[src/rtl/uart_alu_ctrl.sv]
// uart_alu_ctrl: sequencer between the UART receiver/transmitter and the ALU.
// Collects operand A, operand B and opcode bytes, lets the ALU settle for one
// cycle, latches the result and launches a single UART transmission of it.
// An inter-byte timeout abandons stalled frames; bytes arriving while a
// result is in flight are dropped and flagged as overruns.
module uart_alu_ctrl #(
    parameter int NB_DATA     = 8,
    parameter int NB_OP       = 6,
    parameter int TIMEOUT_CYC = 1_000_000,
    parameter int NB_TMO      = 20
) (
    input  logic               i_Clock,
    input  logic               i_reset,
    input  logic               i_rx_done,
    input  logic [NB_DATA-1:0] i_rx_data,
    input  logic               i_tx_active,
    input  logic               i_tx_done,
    input  logic [NB_DATA-1:0] i_alu_result,
    output logic [NB_DATA-1:0] o_alu_a,
    output logic [NB_DATA-1:0] o_alu_b,
    output logic [NB_OP-1:0]   o_alu_op,
    output logic               o_tx_start,
    output logic [NB_DATA-1:0] o_tx_data,
    output logic               o_busy,
    output logic               o_timeout,
    output logic               o_overrun
);

    typedef enum logic [2:0] {
        WAIT_A  = 3'd0,
        WAIT_B  = 3'd1,
        WAIT_OP = 3'd2,
        EXEC    = 3'd3,
        SEND    = 3'd4,
        WAIT_TX = 3'd5
    } state_t;

    state_t              state_reg;
    logic [NB_TMO-1:0]   tmo_cnt_reg;
    logic                tmo_hit;

    // Expiry is detected on the last allowed count; a zero limit removes the
    // timeout entirely so a frame may stall forever.
    generate
        if (TIMEOUT_CYC > 0) begin : g_tmo
            localparam logic [NB_TMO-1:0] TMO_LAST = NB_TMO'(TIMEOUT_CYC - 1);
            assign tmo_hit = (tmo_cnt_reg == TMO_LAST);
        end else begin : g_no_tmo
            assign tmo_hit = 1'b0;
        end
    endgenerate

    // Frame sequencer: state, operand/result registers, pulses and timeout counter.
    always_ff @(posedge i_Clock) begin
        if (i_reset) begin
            state_reg   <= WAIT_A;
            o_alu_a     <= '0;
            o_alu_b     <= '0;
            o_alu_op    <= '0;
            o_tx_data   <= '0;
            o_tx_start  <= 1'b0;
            o_busy      <= 1'b0;
            o_timeout   <= 1'b0;
            o_overrun   <= 1'b0;
            tmo_cnt_reg <= '0;
        end else begin
            // Pulse outputs default low; each is raised for exactly one cycle.
            o_tx_start <= 1'b0;
            o_timeout  <= 1'b0;
            o_overrun  <= 1'b0;

            case (state_reg)
                WAIT_A: begin
                    if (i_rx_done) begin
                        o_alu_a     <= i_rx_data;
                        tmo_cnt_reg <= '0;
                        o_busy      <= 1'b1;
                        state_reg   <= WAIT_B;
                    end
                end

                WAIT_B: begin
                    // A byte arriving on the expiry cycle still wins.
                    if (i_rx_done) begin
                        o_alu_b     <= i_rx_data;
                        tmo_cnt_reg <= '0;
                        state_reg   <= WAIT_OP;
                    end else if (tmo_hit) begin
                        tmo_cnt_reg <= '0;
                        o_timeout   <= 1'b1;
                        o_busy      <= 1'b0;
                        state_reg   <= WAIT_A;
                    end else begin
                        tmo_cnt_reg <= tmo_cnt_reg + NB_TMO'(1);
                    end
                end

                WAIT_OP: begin
                    if (i_rx_done) begin
                        o_alu_op    <= i_rx_data[NB_OP-1:0];
                        tmo_cnt_reg <= '0;
                        state_reg   <= EXEC;
                    end else if (tmo_hit) begin
                        tmo_cnt_reg <= '0;
                        o_timeout   <= 1'b1;
                        o_busy      <= 1'b0;
                        state_reg   <= WAIT_A;
                    end else begin
                        tmo_cnt_reg <= tmo_cnt_reg + NB_TMO'(1);
                    end
                end

                EXEC: begin
                    // The ALU has had one full cycle on the new opcode.
                    o_tx_data <= i_alu_result;
                    o_overrun <= i_rx_done;
                    state_reg <= SEND;
                end

                SEND: begin
                    o_overrun <= i_rx_done;
                    if (!i_tx_active) begin
                        o_tx_start <= 1'b1;
                        state_reg  <= WAIT_TX;
                    end
                end

                WAIT_TX: begin
                    o_overrun <= i_rx_done;
                    if (i_tx_done) begin
                        o_busy    <= 1'b0;
                        state_reg <= WAIT_A;
                    end
                end

                default: begin
                    o_busy    <= 1'b0;
                    state_reg <= WAIT_A;
                end
            endcase
        end
    end

endmodule

[config.mk]
export PLATFORM = ihp-sg13g2
export DESIGN_NAME = uart_alu_ctrl
export DESIGN_NICKNAME = d
export VERILOG_FILES = /design/src/rtl/uart_alu_ctrl.sv
export SDC_FILE = /design/constraint.sdc
export NUM_CORES = 1
export LEC_CHECK = 0
export BUFFER_PORTS_ARGS = -buffer_cell sg13g2_buf_1
export CAP_MARGIN = 25
export CORE_ASPECT_RATIO = 0.5
export CORE_MARGIN = 30
export CORE_UTILIZATION = 51
export DETAILED_ROUTE_END_ITERATION = 6
export GPL_ROUTABILITY_DRIVEN = 0
export PLACE_DENSITY = 0.87
export SYNTH_ARGS = -nofsm -noshare
export SYNTH_HDL_FRONTEND = slang
export SYNTH_SLANG_ARGS = --single-unit
[constraint.sdc]
create_clock -name i_Clock -period 1.2 [get_ports i_Clock]
set_clock_uncertainty 0.05 [all_clocks]
set_input_delay 0 -clock i_Clock [delete_from_list [all_inputs] [get_ports i_Clock]]
set_output_delay 0 -clock i_Clock [all_outputs]
set_load 0.02 [all_outputs]
==> results of run 1 <==
-- power by group through the flow --
| stage | logic, W | clock network, W | registers, W |
|---|---|---|---|
| 2_1_floorplan | 0.000180 | 0 | 0.00271 |
| 3_3_place_gp | 0.000303 | 0 | 0.00269 |
| 3_5_place_dp | 0.000312 | 0 | 0.00269 |
| 4_1_cts | 0.000357 | 0.00277 | 0.00267 |
| 5_1_grt | 0.000430 | 0.00286 | 0.00268 |
| 6_report | 0.000394 | 0.00276 | 0.00268 |
-- worst max-delay path: stages, from the launching register on --
cell and delay, ns:
dfrbpq_2 0.19, nand4_1 0.14, buf_4 0.12, nor3_2 0.09
nand4_1 0.15, buf_2 0.17, o21ai_1 0.15, a21oi_1 0.10
-- stage by stage --
| stage | std cells | power [W] |
|---|---|---|
| 2_1_floorplan | 395 | 0.00289 |
| 3_3_place_gp | 471 | 0.00300 |
| 3_5_place_dp | 471 | 0.00301 |
| 4_1_cts | 515 | 0.00580 |
| 5_1_grt | 523 | 0.00597 |
| 6_report | 523 | 0.00584 |
-- timing repair --
item                                    4_1_cts  5_1_grt
hold endpoints to repair                     34        0
pin swaps                                     1       14
resized for setup                             1       22
endpoints found under the setup margin        4       42
hold buffers                                 20        0
setup buffers                                 0        8
-- cells by family (layout without fill, tap and decap cells) --
group,Yosys count,after routing,synth area share (%)
AOI/OAI and AO/OA,66,66,11.7
xor gates and xnor gates,7,7,1.91
buffers and inverters,30,158,4.91
DFF,57,57,52.5
muxes,1,1,0.341
other,1,57,0.137
and+or+nand+nor,177,177,28.4
-- routing by layer --
metal	GRT usage (%)	up-vias
Metal5	0	-
Metal4	0.327	2
Metal1	-	1517
Metal3	8.98	199
Metal2	17.6	1461
-- layout make-up --
class,instances,share of cell area (%)
tie,57,5.54
clock inverter,7,0.510
clock buffer,17,10.0
inverter,9,0.656
timing repair buffer,125,15.3
sequential,57,37.5
multi-input combinational,251,30.5
-- cell usage in the layout, fill, tap and decap left out, types with 5 or more instances in the layout --
cell / netlist / routed
dfrbpq_1: 57 / 54
o21ai_1: 13 / 13
a21oi_1: 44 / 44
nand2_1: 75 / 74
buf_1: 13 / 90
xor2_1: 7 / 7
nor3_1: 9 / 9
nand4_1: 12 / 12
nand2b_1: 5 / 5
buf_2: 3 / 12
dlygate4sd3_1: 0 / 20
buf_16: 0 / 16
a22oi_1: 5 / 5
inv_1: 9 / 16
nor4_1: 5 / 5
nand3_1: 16 / 16
and2_1: 9 / 6
tiehi: 1 / 57
nor2_1: 25 / 22
-- worst max path at each step --
stage                                start                      endpoint  slack (ns)  cells after the start
6_report       tmo_cnt_reg[2]$_SDFFE_PP0P_     state_reg[1]$_SDFFE_PP0P_       -0.08                      7
5_1_grt        tmo_cnt_reg[2]$_SDFFE_PP0P_     state_reg[1]$_SDFFE_PP0P_       -0.13                      7
4_1_cts        tmo_cnt_reg[4]$_SDFFE_PP0P_  tmo_cnt_reg[10]$_SDFFE_PP0P_        0.01                      7
3_5_place_dp   tmo_cnt_reg[4]$_SDFFE_PP0P_  tmo_cnt_reg[19]$_SDFFE_PP0P_     -0.0009                      7
3_3_place_gp   tmo_cnt_reg[4]$_SDFFE_PP0P_  tmo_cnt_reg[19]$_SDFFE_PP0P_        0.03                      7
2_1_floorplan  tmo_cnt_reg[1]$_SDFFE_PP0P_  tmo_cnt_reg[16]$_SDFFE_PP0P_        0.05                      7
==> run summary, run 1 <==
Tcrit/Tclk final: 107%
CP Capture Type: flop
# DRC: 0
RSZ-0062 raised after global routing: true
Reg power frac: 45.9%
area grow syn2layout: 40.5%
Comb pwr share: 6.8%
worst reg-to-reg setup slack: -0.08 ns
final WL: 13.7 mm
root buffer cell: buf_8
area of the multi-input gates: 2280 sq um
Final setup viols: 5
max-fanout violation count: 1
DR WL Metal3: 5.12 mm
switch share: 17.6%
first-pass GRT wire length: 20.1 mm
worst relative slew slack: 89.5%
Clk pwr share: 47.4%
port buffer count: 54
Final Core Density: 72.2%
Synth Flop Type: dfrbpq_1
final worst-path setup slack: -0.0815 ns
overall routing resource usage: 6.46%
post-route antenna net violation count: 0
Via-to-Cell Ratio: 6.08
CTS Buf Count: 17
status: finished, violations left
Clk Latency, worst-skew pair: 0.29 ns
Cell variety after synth: 31
worst r2r src: tmo_cnt_reg[2]$_SDFFE_PP0P_
WL Metal2: 7.35 mm
Worst setup SP type: flop
Layout fillers: 413
DP Area: 6230 sq um
final hold vios: 0
cells on worst reg2reg path: 7
top routing layer used: Metal5
Initial DRC Count: 254
clock slew at reported path FFs: 0.03 ns
cell-internal power: 0.00481 W
Synth warnings: 1
pin count of the biggest net entering global routing: 17
routed wire length on Metal4: 1.26 mm
row cnt: 19
Place WS: -0.000915 ns
Leak: 243 nW
share of the synthesized area in the top cell type: 52.5%
Setup Crit Path Kind: reg2reg
PD cells: 781 nW/um^2
GRT overflow: 0
Die ar.: 27,000 sq um
Avg Inst Size Synth: 15.7 sq um
CP Data Required Time: 1.31 ns
post-synthesis sequential area ratio: 52.5%
FF-to-FF End: state_reg[1]$_SDFFE_PP0P_
Min Clock Period, post-route: 1.28 ns
Detailed Place HPWL: 8.48 mm
Mapped Area: 5320 sq um
hold path start: i_alu_result[0]
initial antenna violation count: 0
Die W: 204 um
CTS Sinks: 57
worst-margin pin slew: 0.262 ns
Fin Hold WS: 0.200 ns
Peak VDD IR: 0.00880 V
layout cell share with drive strength beyond 1: 8.99%
FMAX: 780 MHz
tap cells: 0
clock buffer depth: 2
Starting Density: 51.4%
arrival time worst endpoint: 1.39 ns
synthesized flop and latch total: 57
nets: 539
wire per inst: 26.3 um
Seq. cell area: 2800 sq um
Max FO, Critical Path: 5
top post-synthesis cells by count: nand2_1 (75), dfrbpq_1 (57), a21oi_1 (44)
max_cap viols: 0
failing checks: fanout limit, setup timing
# H-tree levels: 4
end of the worst hold path: o_tx_data[0]$_SDFFE_PP0P_
ranking of synthesized cells by area: dfrbpq_1 (53%), nand2_1 (10%), a21oi_1 (7.5%)
diodes inserted: 0
TritonCTS clock tree: done
Psw: 0.00103 W
vias in the first global route: 2,945
hold path depth: 4
Die H: 132 um
count of final max-slew check failures: 0
Largest register FFs: 20
Synth area leader: dfrbpq_1
Detailed Routing Iterations Pass 1: 5
Syn Inst Count: 339
Setup TNS: -0.154 ns
count leader, synth: nand2_1
via count: 3,179
core area: 10,300 sq um
Worst Hold Class: in2reg
fin area: 7470 sq um
io pins: 55
(Power assumes the default switching activity.)
==> run 2: changes to the inputs <==
CORE_UTILIZATION = 55   (was 51)
PLACE_DENSITY = 0.89   (was 0.87)
clock period = 1.5 ns   (was 1.2 ns; I/O delays follow)
==> run 2 against run 1 <==
Compared with the run above:
- the flow finishes with violations (fanout limit)
- global-route usage is 0.77 points higher
- cell count is 5.4% lower
- combinational power is 27% lower
- routed wire length is 0.55% higher
- hold slack better by 0.0063 ns
- sequential share of layout area is 1.2 points higher
- via count is 3.5% lower
- die area is 4.6% lower
- sequential power is 20% lower
- final area is 3.4% lower
- register-to-register slack better by 0.18 ns
- setup slack better by 0.13 ns
==> run summary, run 2 (same netlist as run 1, synthesis figures left out) <==
status: finished, violations left
failing checks: fanout limit
Die ar.: 25,800 sq um (-4.6%)
TritonCTS clock tree: done
final worst-path setup slack: 0.0462 ns (+0.128 ns)
routed wire length on Metal4: 1.72 mm (+36%)
Peak VDD IR: 0.00537 V (-39%)
Leak: 202 nW (-17%)
arrival time worst endpoint: 1.57 ns (+0.18 ns)
final WL: 13.8 mm (+0.55%)
Cells after DPL: 450 (-4.5%)
Die H: 130 um (-2.0%)
GRT overflow: 0 (unchanged)
Via-to-Cell Ratio: 6.20 (+1.9%)
fin cells: 495 (-5.4%)
Worst setup SP type: input pin
PD cells: 643 nW/um^2 (-18%)
CTS Sinks: 57 (unchanged)
Comb pwr share: 6.2% (-0.6 points)
Tcrit/Tclk final: 96.9%
Place WS: 0.134 ns (+0.135 ns)
Detailed Routing Iterations Pass 1: 4 (-1)
io pins: 55 (unchanged)
max-fanout violation count: 1 (unchanged)
core area: 9440 sq um (-8.7%)
WL Metal2: 6.99 mm (-4.8%)
row cnt: 18 (-1)
clock buffer depth: 2 (unchanged)
CTS Buf Count: 17 (unchanged)
# DRC: 0 (unchanged)
# H-tree levels: 4 (unchanged)
Clk pwr share: 47.5% (about the same)
post-route antenna net violation count: 0 (unchanged)
Initial DRC Count: 359 (+41%)
Final setup viols: 0 (-5)
CP Data Required Time: 1.62 ns (+0.31 ns)
count of final max-slew check failures: 0 (unchanged)
cells on worst reg2reg path: 7 (unchanged)
area grow syn2layout: 35.7%
root buffer cell: buf_8
Starting Density: 56.3% (+4.9 points)
nets: 511 (-5.2%)
layout cell share with drive strength beyond 1: 5.05% (-3.9 points)
most common cell after layout, fill and taps aside: nand2_1
Clk Latency, worst-skew pair: 0.30 ns (about the same)
diodes inserted: 0 (unchanged)
clock slew at reported path FFs: 0.03 ns (about the same)
switch share: 17.5% (-0.16 points)
Layout fillers: 346 (-16%)
area of the multi-input gates: 2260 sq um (-0.72%)
via count: 3,067 (-3.5%)
worst-margin pin slew: 0.284 ns (+0.0220 ns)
vias in the first global route: 2,989 (+1.5%)
cell-internal power: 0.00383 W (-20%)
port buffer count: 54 (unchanged)
wire per inst: 27.9 um (+6.2%)
most frequent cells in the layout: nand2_1 (75), buf_1 (74), dfrbpq_1 (57), tiehi (57), a21oi_1 (44)
PnR Total Power: 0.00464 W (-21%)
final hold vios: 0 (unchanged)
overall routing resource usage: 7.23% (+0.77 points)
hold path depth: 4 (unchanged)
Max FO, Critical Path: 7 (+2)
DR WL Metal3: 5.05 mm (-1.4%)
Detailed Place HPWL: 8.39 mm (-1.1%)
Setup TNS: 0 ns (+0.154 ns)
Largest register FFs: 20 (unchanged)
initial antenna violation count: 0 (unchanged)
worst relative slew slack: 88.7% (-0.88 points)
Min Clock Period, post-route: 1.45 ns
Worst Hold Class: in2reg
CP Capture Type: flop
Psw: 0.000809 W (-21%)
pin count of the biggest net entering global routing: 17 (unchanged)
Reg power frac: 46.3% (+0.4 points)
first-pass GRT wire length: 20.9 mm (+4.0%)
max_cap viols: 0 (unchanged)
Seq. cell area: 2790 sq um (-0.19%)
Die W: 199 um (-2.6%)
FMAX: 688 MHz
tap cells: 0 (unchanged)
Setup Crit Path Kind: in2reg
run 2: cell types whose count changed in the layout (fill, tap and decap cells not counted), moves of 3 or more:
| cell | change |
|---|---|
| buf_1 | -16 |
| buf_2 | -11 |
| and2_1 | +3 |
| and2_2 | -3 |
| dfrbpq_1 | +3 |
| dfrbpq_2 | -3 |
| nor2_1 | +3 |
| nor2_2 | -3 |
run 2: stage by stage:
step                      instance area (sq um)  hold slack [ns]  util (%)
final                                      7220            0.207      76.5
after global routing                       7220            0.211      76.5
after CTS                                  7190            0.197      76.1
after detailed placement                   6070            0.122      64.3
after global placement                     6070            0.116      64.3
after floorplan                            5720           0.0558         -
run 2: worst max-delay path, stage by stage:
cell	delay, ns
dlygate4sd3_1	0.35
buf_1	0.12
buf_1	0.17
nor2b_2	0.22
nor2b_1	0.24
nand2_1	0.27
nand2_1	0.11
a21oi_1	0.08
run 2: power groups by stage:
stage                     logic [W]  clock network (W)  registers (W)
after floorplan            0.000144                  0        0.00217
after global placement     0.000225                  0        0.00216
after detailed placement   0.000230                  0        0.00216
after CTS                  0.000274            0.00221        0.00214
after global routing       0.000314            0.00228        0.00215
final                      0.000287            0.00220        0.00215
run 2: worst paths after layout:
path	startpoint	to	slack, ns
setup / recovery	i_rx_done	o_alu_op[0]$_SDFFE_PP0P_	0.05
hold / removal	i_alu_result[2]	o_tx_data[2]$_SDFFE_PP0P_	0.21
setup reg to reg	tmo_cnt_reg[1]$_SDFFE_PP0P_	tmo_cnt_reg[16]$_SDFFE_PP0P_	0.10
hold reg to reg	o_alu_a[1]$_SDFFE_PP0P_	o_alu_a[1]$_SDFFE_PP0P_	0.25
run 2: cell type report:
cell class | instances | area share, %
sequential | 57 | 38.7
multi-input combinational | 251 | 31.4
timing repair buffer | 97 | 12.6
clock buffer | 17 | 10.4
tie | 57 | 5.73
inverter | 9 | 0.679
clock inverter | 7 | 0.528
run 2: routing by layer:
layer   GRT usage, %  share of wire (%)  vias up
Metal2          19.3                 51     1407
Metal1             -                  -     1448
Metal4          1.73                 12        7
Metal5             0               0.35        -
Metal3          9.43                 37      205
run 2: repair_timing:
action	CTS	global route
setup buffers	0	1
endpoints found under the hold margin	35	0
endpoints found under the setup margin	0	6
gates resized for setup	0	1
hold buffers	20	0
==> run 3: changes to the inputs <==
BUFFER_PORTS_ARGS = -buffer_cell sg13g2_buf_4   (was -buffer_cell sg13g2_buf_1)
==> run 3 against run 2 <==
Compared with the run above:
- the run still ends with fanout limit unresolved
- largest power group unchanged
- largest cell class unchanged
- hold slack improved by 0.0048 ns
- fmax increased by 1.5%
- clock-buffer cell count unchanged
- register-to-register slack got worse by 0.03 ns
- routed wire length decreased by 4.5%
- cell count increased by 0.40%
- setup slack improved by 0.022 ns
- via count decreased by 2.8%
- first-iteration DRC count decreased by 23%
==> run summary, run 3 (same netlist as run 1, synthesis figures left out) <==
Die H: 130 um (unchanged)
Worst setup SP type: flop
cells on worst reg2reg path: 6 (-1)
tap cells: 0 (unchanged)
Die ar.: 25,800 sq um (unchanged)
Final setup viols: 0 (unchanged)
Layout fillers: 328 (-5.2%)
Comb pwr share: 7.0% (+0.8 points)
Final Core Density: 80.5% (+4.0 points)
FF-to-FF End: tmo_cnt_reg[14]$_SDFFE_PP0P_
max_cap viols: 0 (unchanged)
end of the worst hold path: o_tx_data[2]$_SDFFE_PP0P_
GRT overflow: 0 (unchanged)
Largest register FFs: 20 (unchanged)
Detailed Place HPWL: 8.25 mm (-1.6%)
worst relative slew slack: 87.6% (-1.1 points)
status: finished, violations left
first-pass GRT wire length: 20.5 mm (-1.8%)
nets: 513 (+0.39%)
count of final max-slew check failures: 0 (unchanged)
row cnt: 18 (unchanged)
CP Data Required Time: 1.60 ns (-0.02 ns)
CTS Buf Count: 17 (unchanged)
area grow syn2layout: 42.9%
PD cells: 616 nW/um^2 (-4.2%)
TritonCTS clock tree: done
Worst Setup SP: state_reg[0]$_SDFFE_PP0P_
# DRC: 0 (unchanged)
clock buffer depth: 2 (unchanged)
arrival time worst endpoint: 1.53 ns (-0.04 ns)
Max FO, Critical Path: 8 (+1)
worst-margin pin slew: 0.312 ns (+0.0272 ns)
CP max-delay cell: dfrbpq_1
fin area: 7600 sq um (+5.3%)
Clk pwr share: 47.1% (-0.4 points)
Tcrit/Tclk final: 95.4% (-1.5 points)
Cells after DPL: 452 (+0.44%)
failing checks: fanout limit
Starting Density: 56.3% (unchanged)
overall routing resource usage: 7.11% (-0.12 points)
most common cell after layout, fill and taps aside: nand2_1
worst r2r src: state_reg[0]$_SDFFE_PP0P_
max-fanout violation count: 1 (unchanged)
initial antenna violation count: 0 (unchanged)
FMAX: 699 MHz (+1.5%)
Psw: 0.000811 W (+0.15%)
hold path depth: 4 (unchanged)
Worst Hold Class: in2reg
Setup TNS: 0 ns (unchanged)
hold path start: i_alu_result[2]
fin cells: 497 (+0.40%)
CP Capture Type: flop
post-route antenna net violation count: 0 (unchanged)
DP Area: 6470 sq um (+6.5%)
wire per inst: 26.5 um (-4.9%)
worst reg-to-reg setup slack: 0.07 ns (-0.03 ns)
critical path, cell by cell: xor2_1 -> nand2_1 -> nor2_1 -> buf_2 -> nand3_1 -> a22oi_1
Via-to-Cell Ratio: 6.00 (-3.2%)
top cell family by delay on the critical path: simple AND/OR/NAND/NOR gates
final hold vios: 0 (unchanged)
Min Clock Period, post-route: 1.43 ns (-0.0222 ns)
core area: 9440 sq um (unchanged)
Leak: 188 nW (-6.9%)
RSZ-0062 raised after global routing: false
layout cell share with drive strength beyond 1: 15.7% (+11 points)
Clk Latency, worst-skew pair: 0.29 ns (about the same)
cell-internal power: 0.00387 W (+0.99%)
CP Buf/Inv Count: 1 (-2)
most frequent cells in the layout: nand2_1 (75), dfrbpq_1 (57), tiehi (57), buf_4 (54), a21oi_1 (44)
vias in the first global route: 2,994 (+0.17%)
root buffer cell: buf_8
Setup Crit Path Kind: reg2reg
io pins: 55 (unchanged)
final WL: 13.2 mm (-4.5%)
Peak VDD IR: 0.0151 V (+180%)
diodes inserted: 0 (unchanged)
Fin Hold WS: 0.211 ns (+0.00478 ns)
Initial DRC Count: 276 (-23%)
max incr delay on CP: 0.27 ns (-0.08 ns)
CTS Sinks: 57 (unchanged)
clock slew at reported path FFs: 0.03 ns (about the same)
switch share: 17.3% (-0.12 points)
Reg power frac: 45.9% (-0.4 points)
# H-tree levels: 4 (unchanged)
Die W: 199 um (unchanged)
Detailed Routing Iterations Pass 1: 4 (unchanged)
pin count of the biggest net entering global routing: 17 (unchanged)
via count: 2,982 (-2.8%)
port buffer count: 54 (unchanged)
## run 3: tightest hold or removal path, stage by stage
cell	delay, ns
dlygate4sd3_1	0.36
buf_4	0.08
nand2_1	0.03
a21oi_1	0.05
## run 3: repair_timing
action,4_1_cts,5_1_grt
resized for setup,0,2
endpoints found under the setup margin,0,12
hold endpoints to repair,42,0
setup buffers,0,1
hold buffers,20,0
## run 3: metrics by stage
step	setup WS, ns	total power, W
final	0.0684	0.00468
after global routing	0.0308	0.00479
after CTS	0.0966	0.00467
after detailed placement	0.118	0.00243
after global placement	0.172	0.00242
after floorplan	0.346	0.00231
## run 3: layout make-up
class / count / area, sq um / share of cell area, %
clock buffer: 17 / 749 / 9.87
clock inverter: 7 / 38.1 / 0.502
inverter: 9 / 49.0 / 0.645
multi-input combinational: 251 / 2260 / 29.7
sequential: 57 / 2790 / 36.8
tie: 57 / 414 / 5.45
timing repair buffer: 99 / 1300 / 17.1
## run 3: worst max-delay path by stage
stage | end | slack, ns | cells after the start
2_1_floorplan | tmo_cnt_reg[16]$_SDFFE_PP0P_ | 0.35 | 7
3_3_place_gp | tmo_cnt_reg[10]$_SDFFE_PP0P_ | 0.17 | 6
3_5_place_dp | tmo_cnt_reg[10]$_SDFFE_PP0P_ | 0.12 | 6
4_1_cts | state_reg[1]$_SDFFE_PP0P_ | 0.1 | 6
5_1_grt | o_alu_b[0]$_SDFFE_PP0P_ | 0.03 | 5
6_report | tmo_cnt_reg[14]$_SDFFE_PP0P_ | 0.07 | 6
## run 3: per-layer routing
metal / up-vias / routed length (um) / GRT usage, %
Metal5: - / 19 / 0
Metal4: 4 / 845 / 0.641
Metal3: 153 / 4950 / 9.71
Metal2: 1368 / 7380 / 19.5
Metal1: 1457 / - / -
## run 3: power by group through the flow
stage	sequential, W	combinational [W]	clock, W
detailed placement	0.00216	0.000269	0
global route	0.00215	0.000351	0.00229
global placement	0.00216	0.000265	0
floorplan	0.00217	0.000144	0
CTS	0.00215	0.000310	0.00222
finish	0.00215	0.000325	0.00220
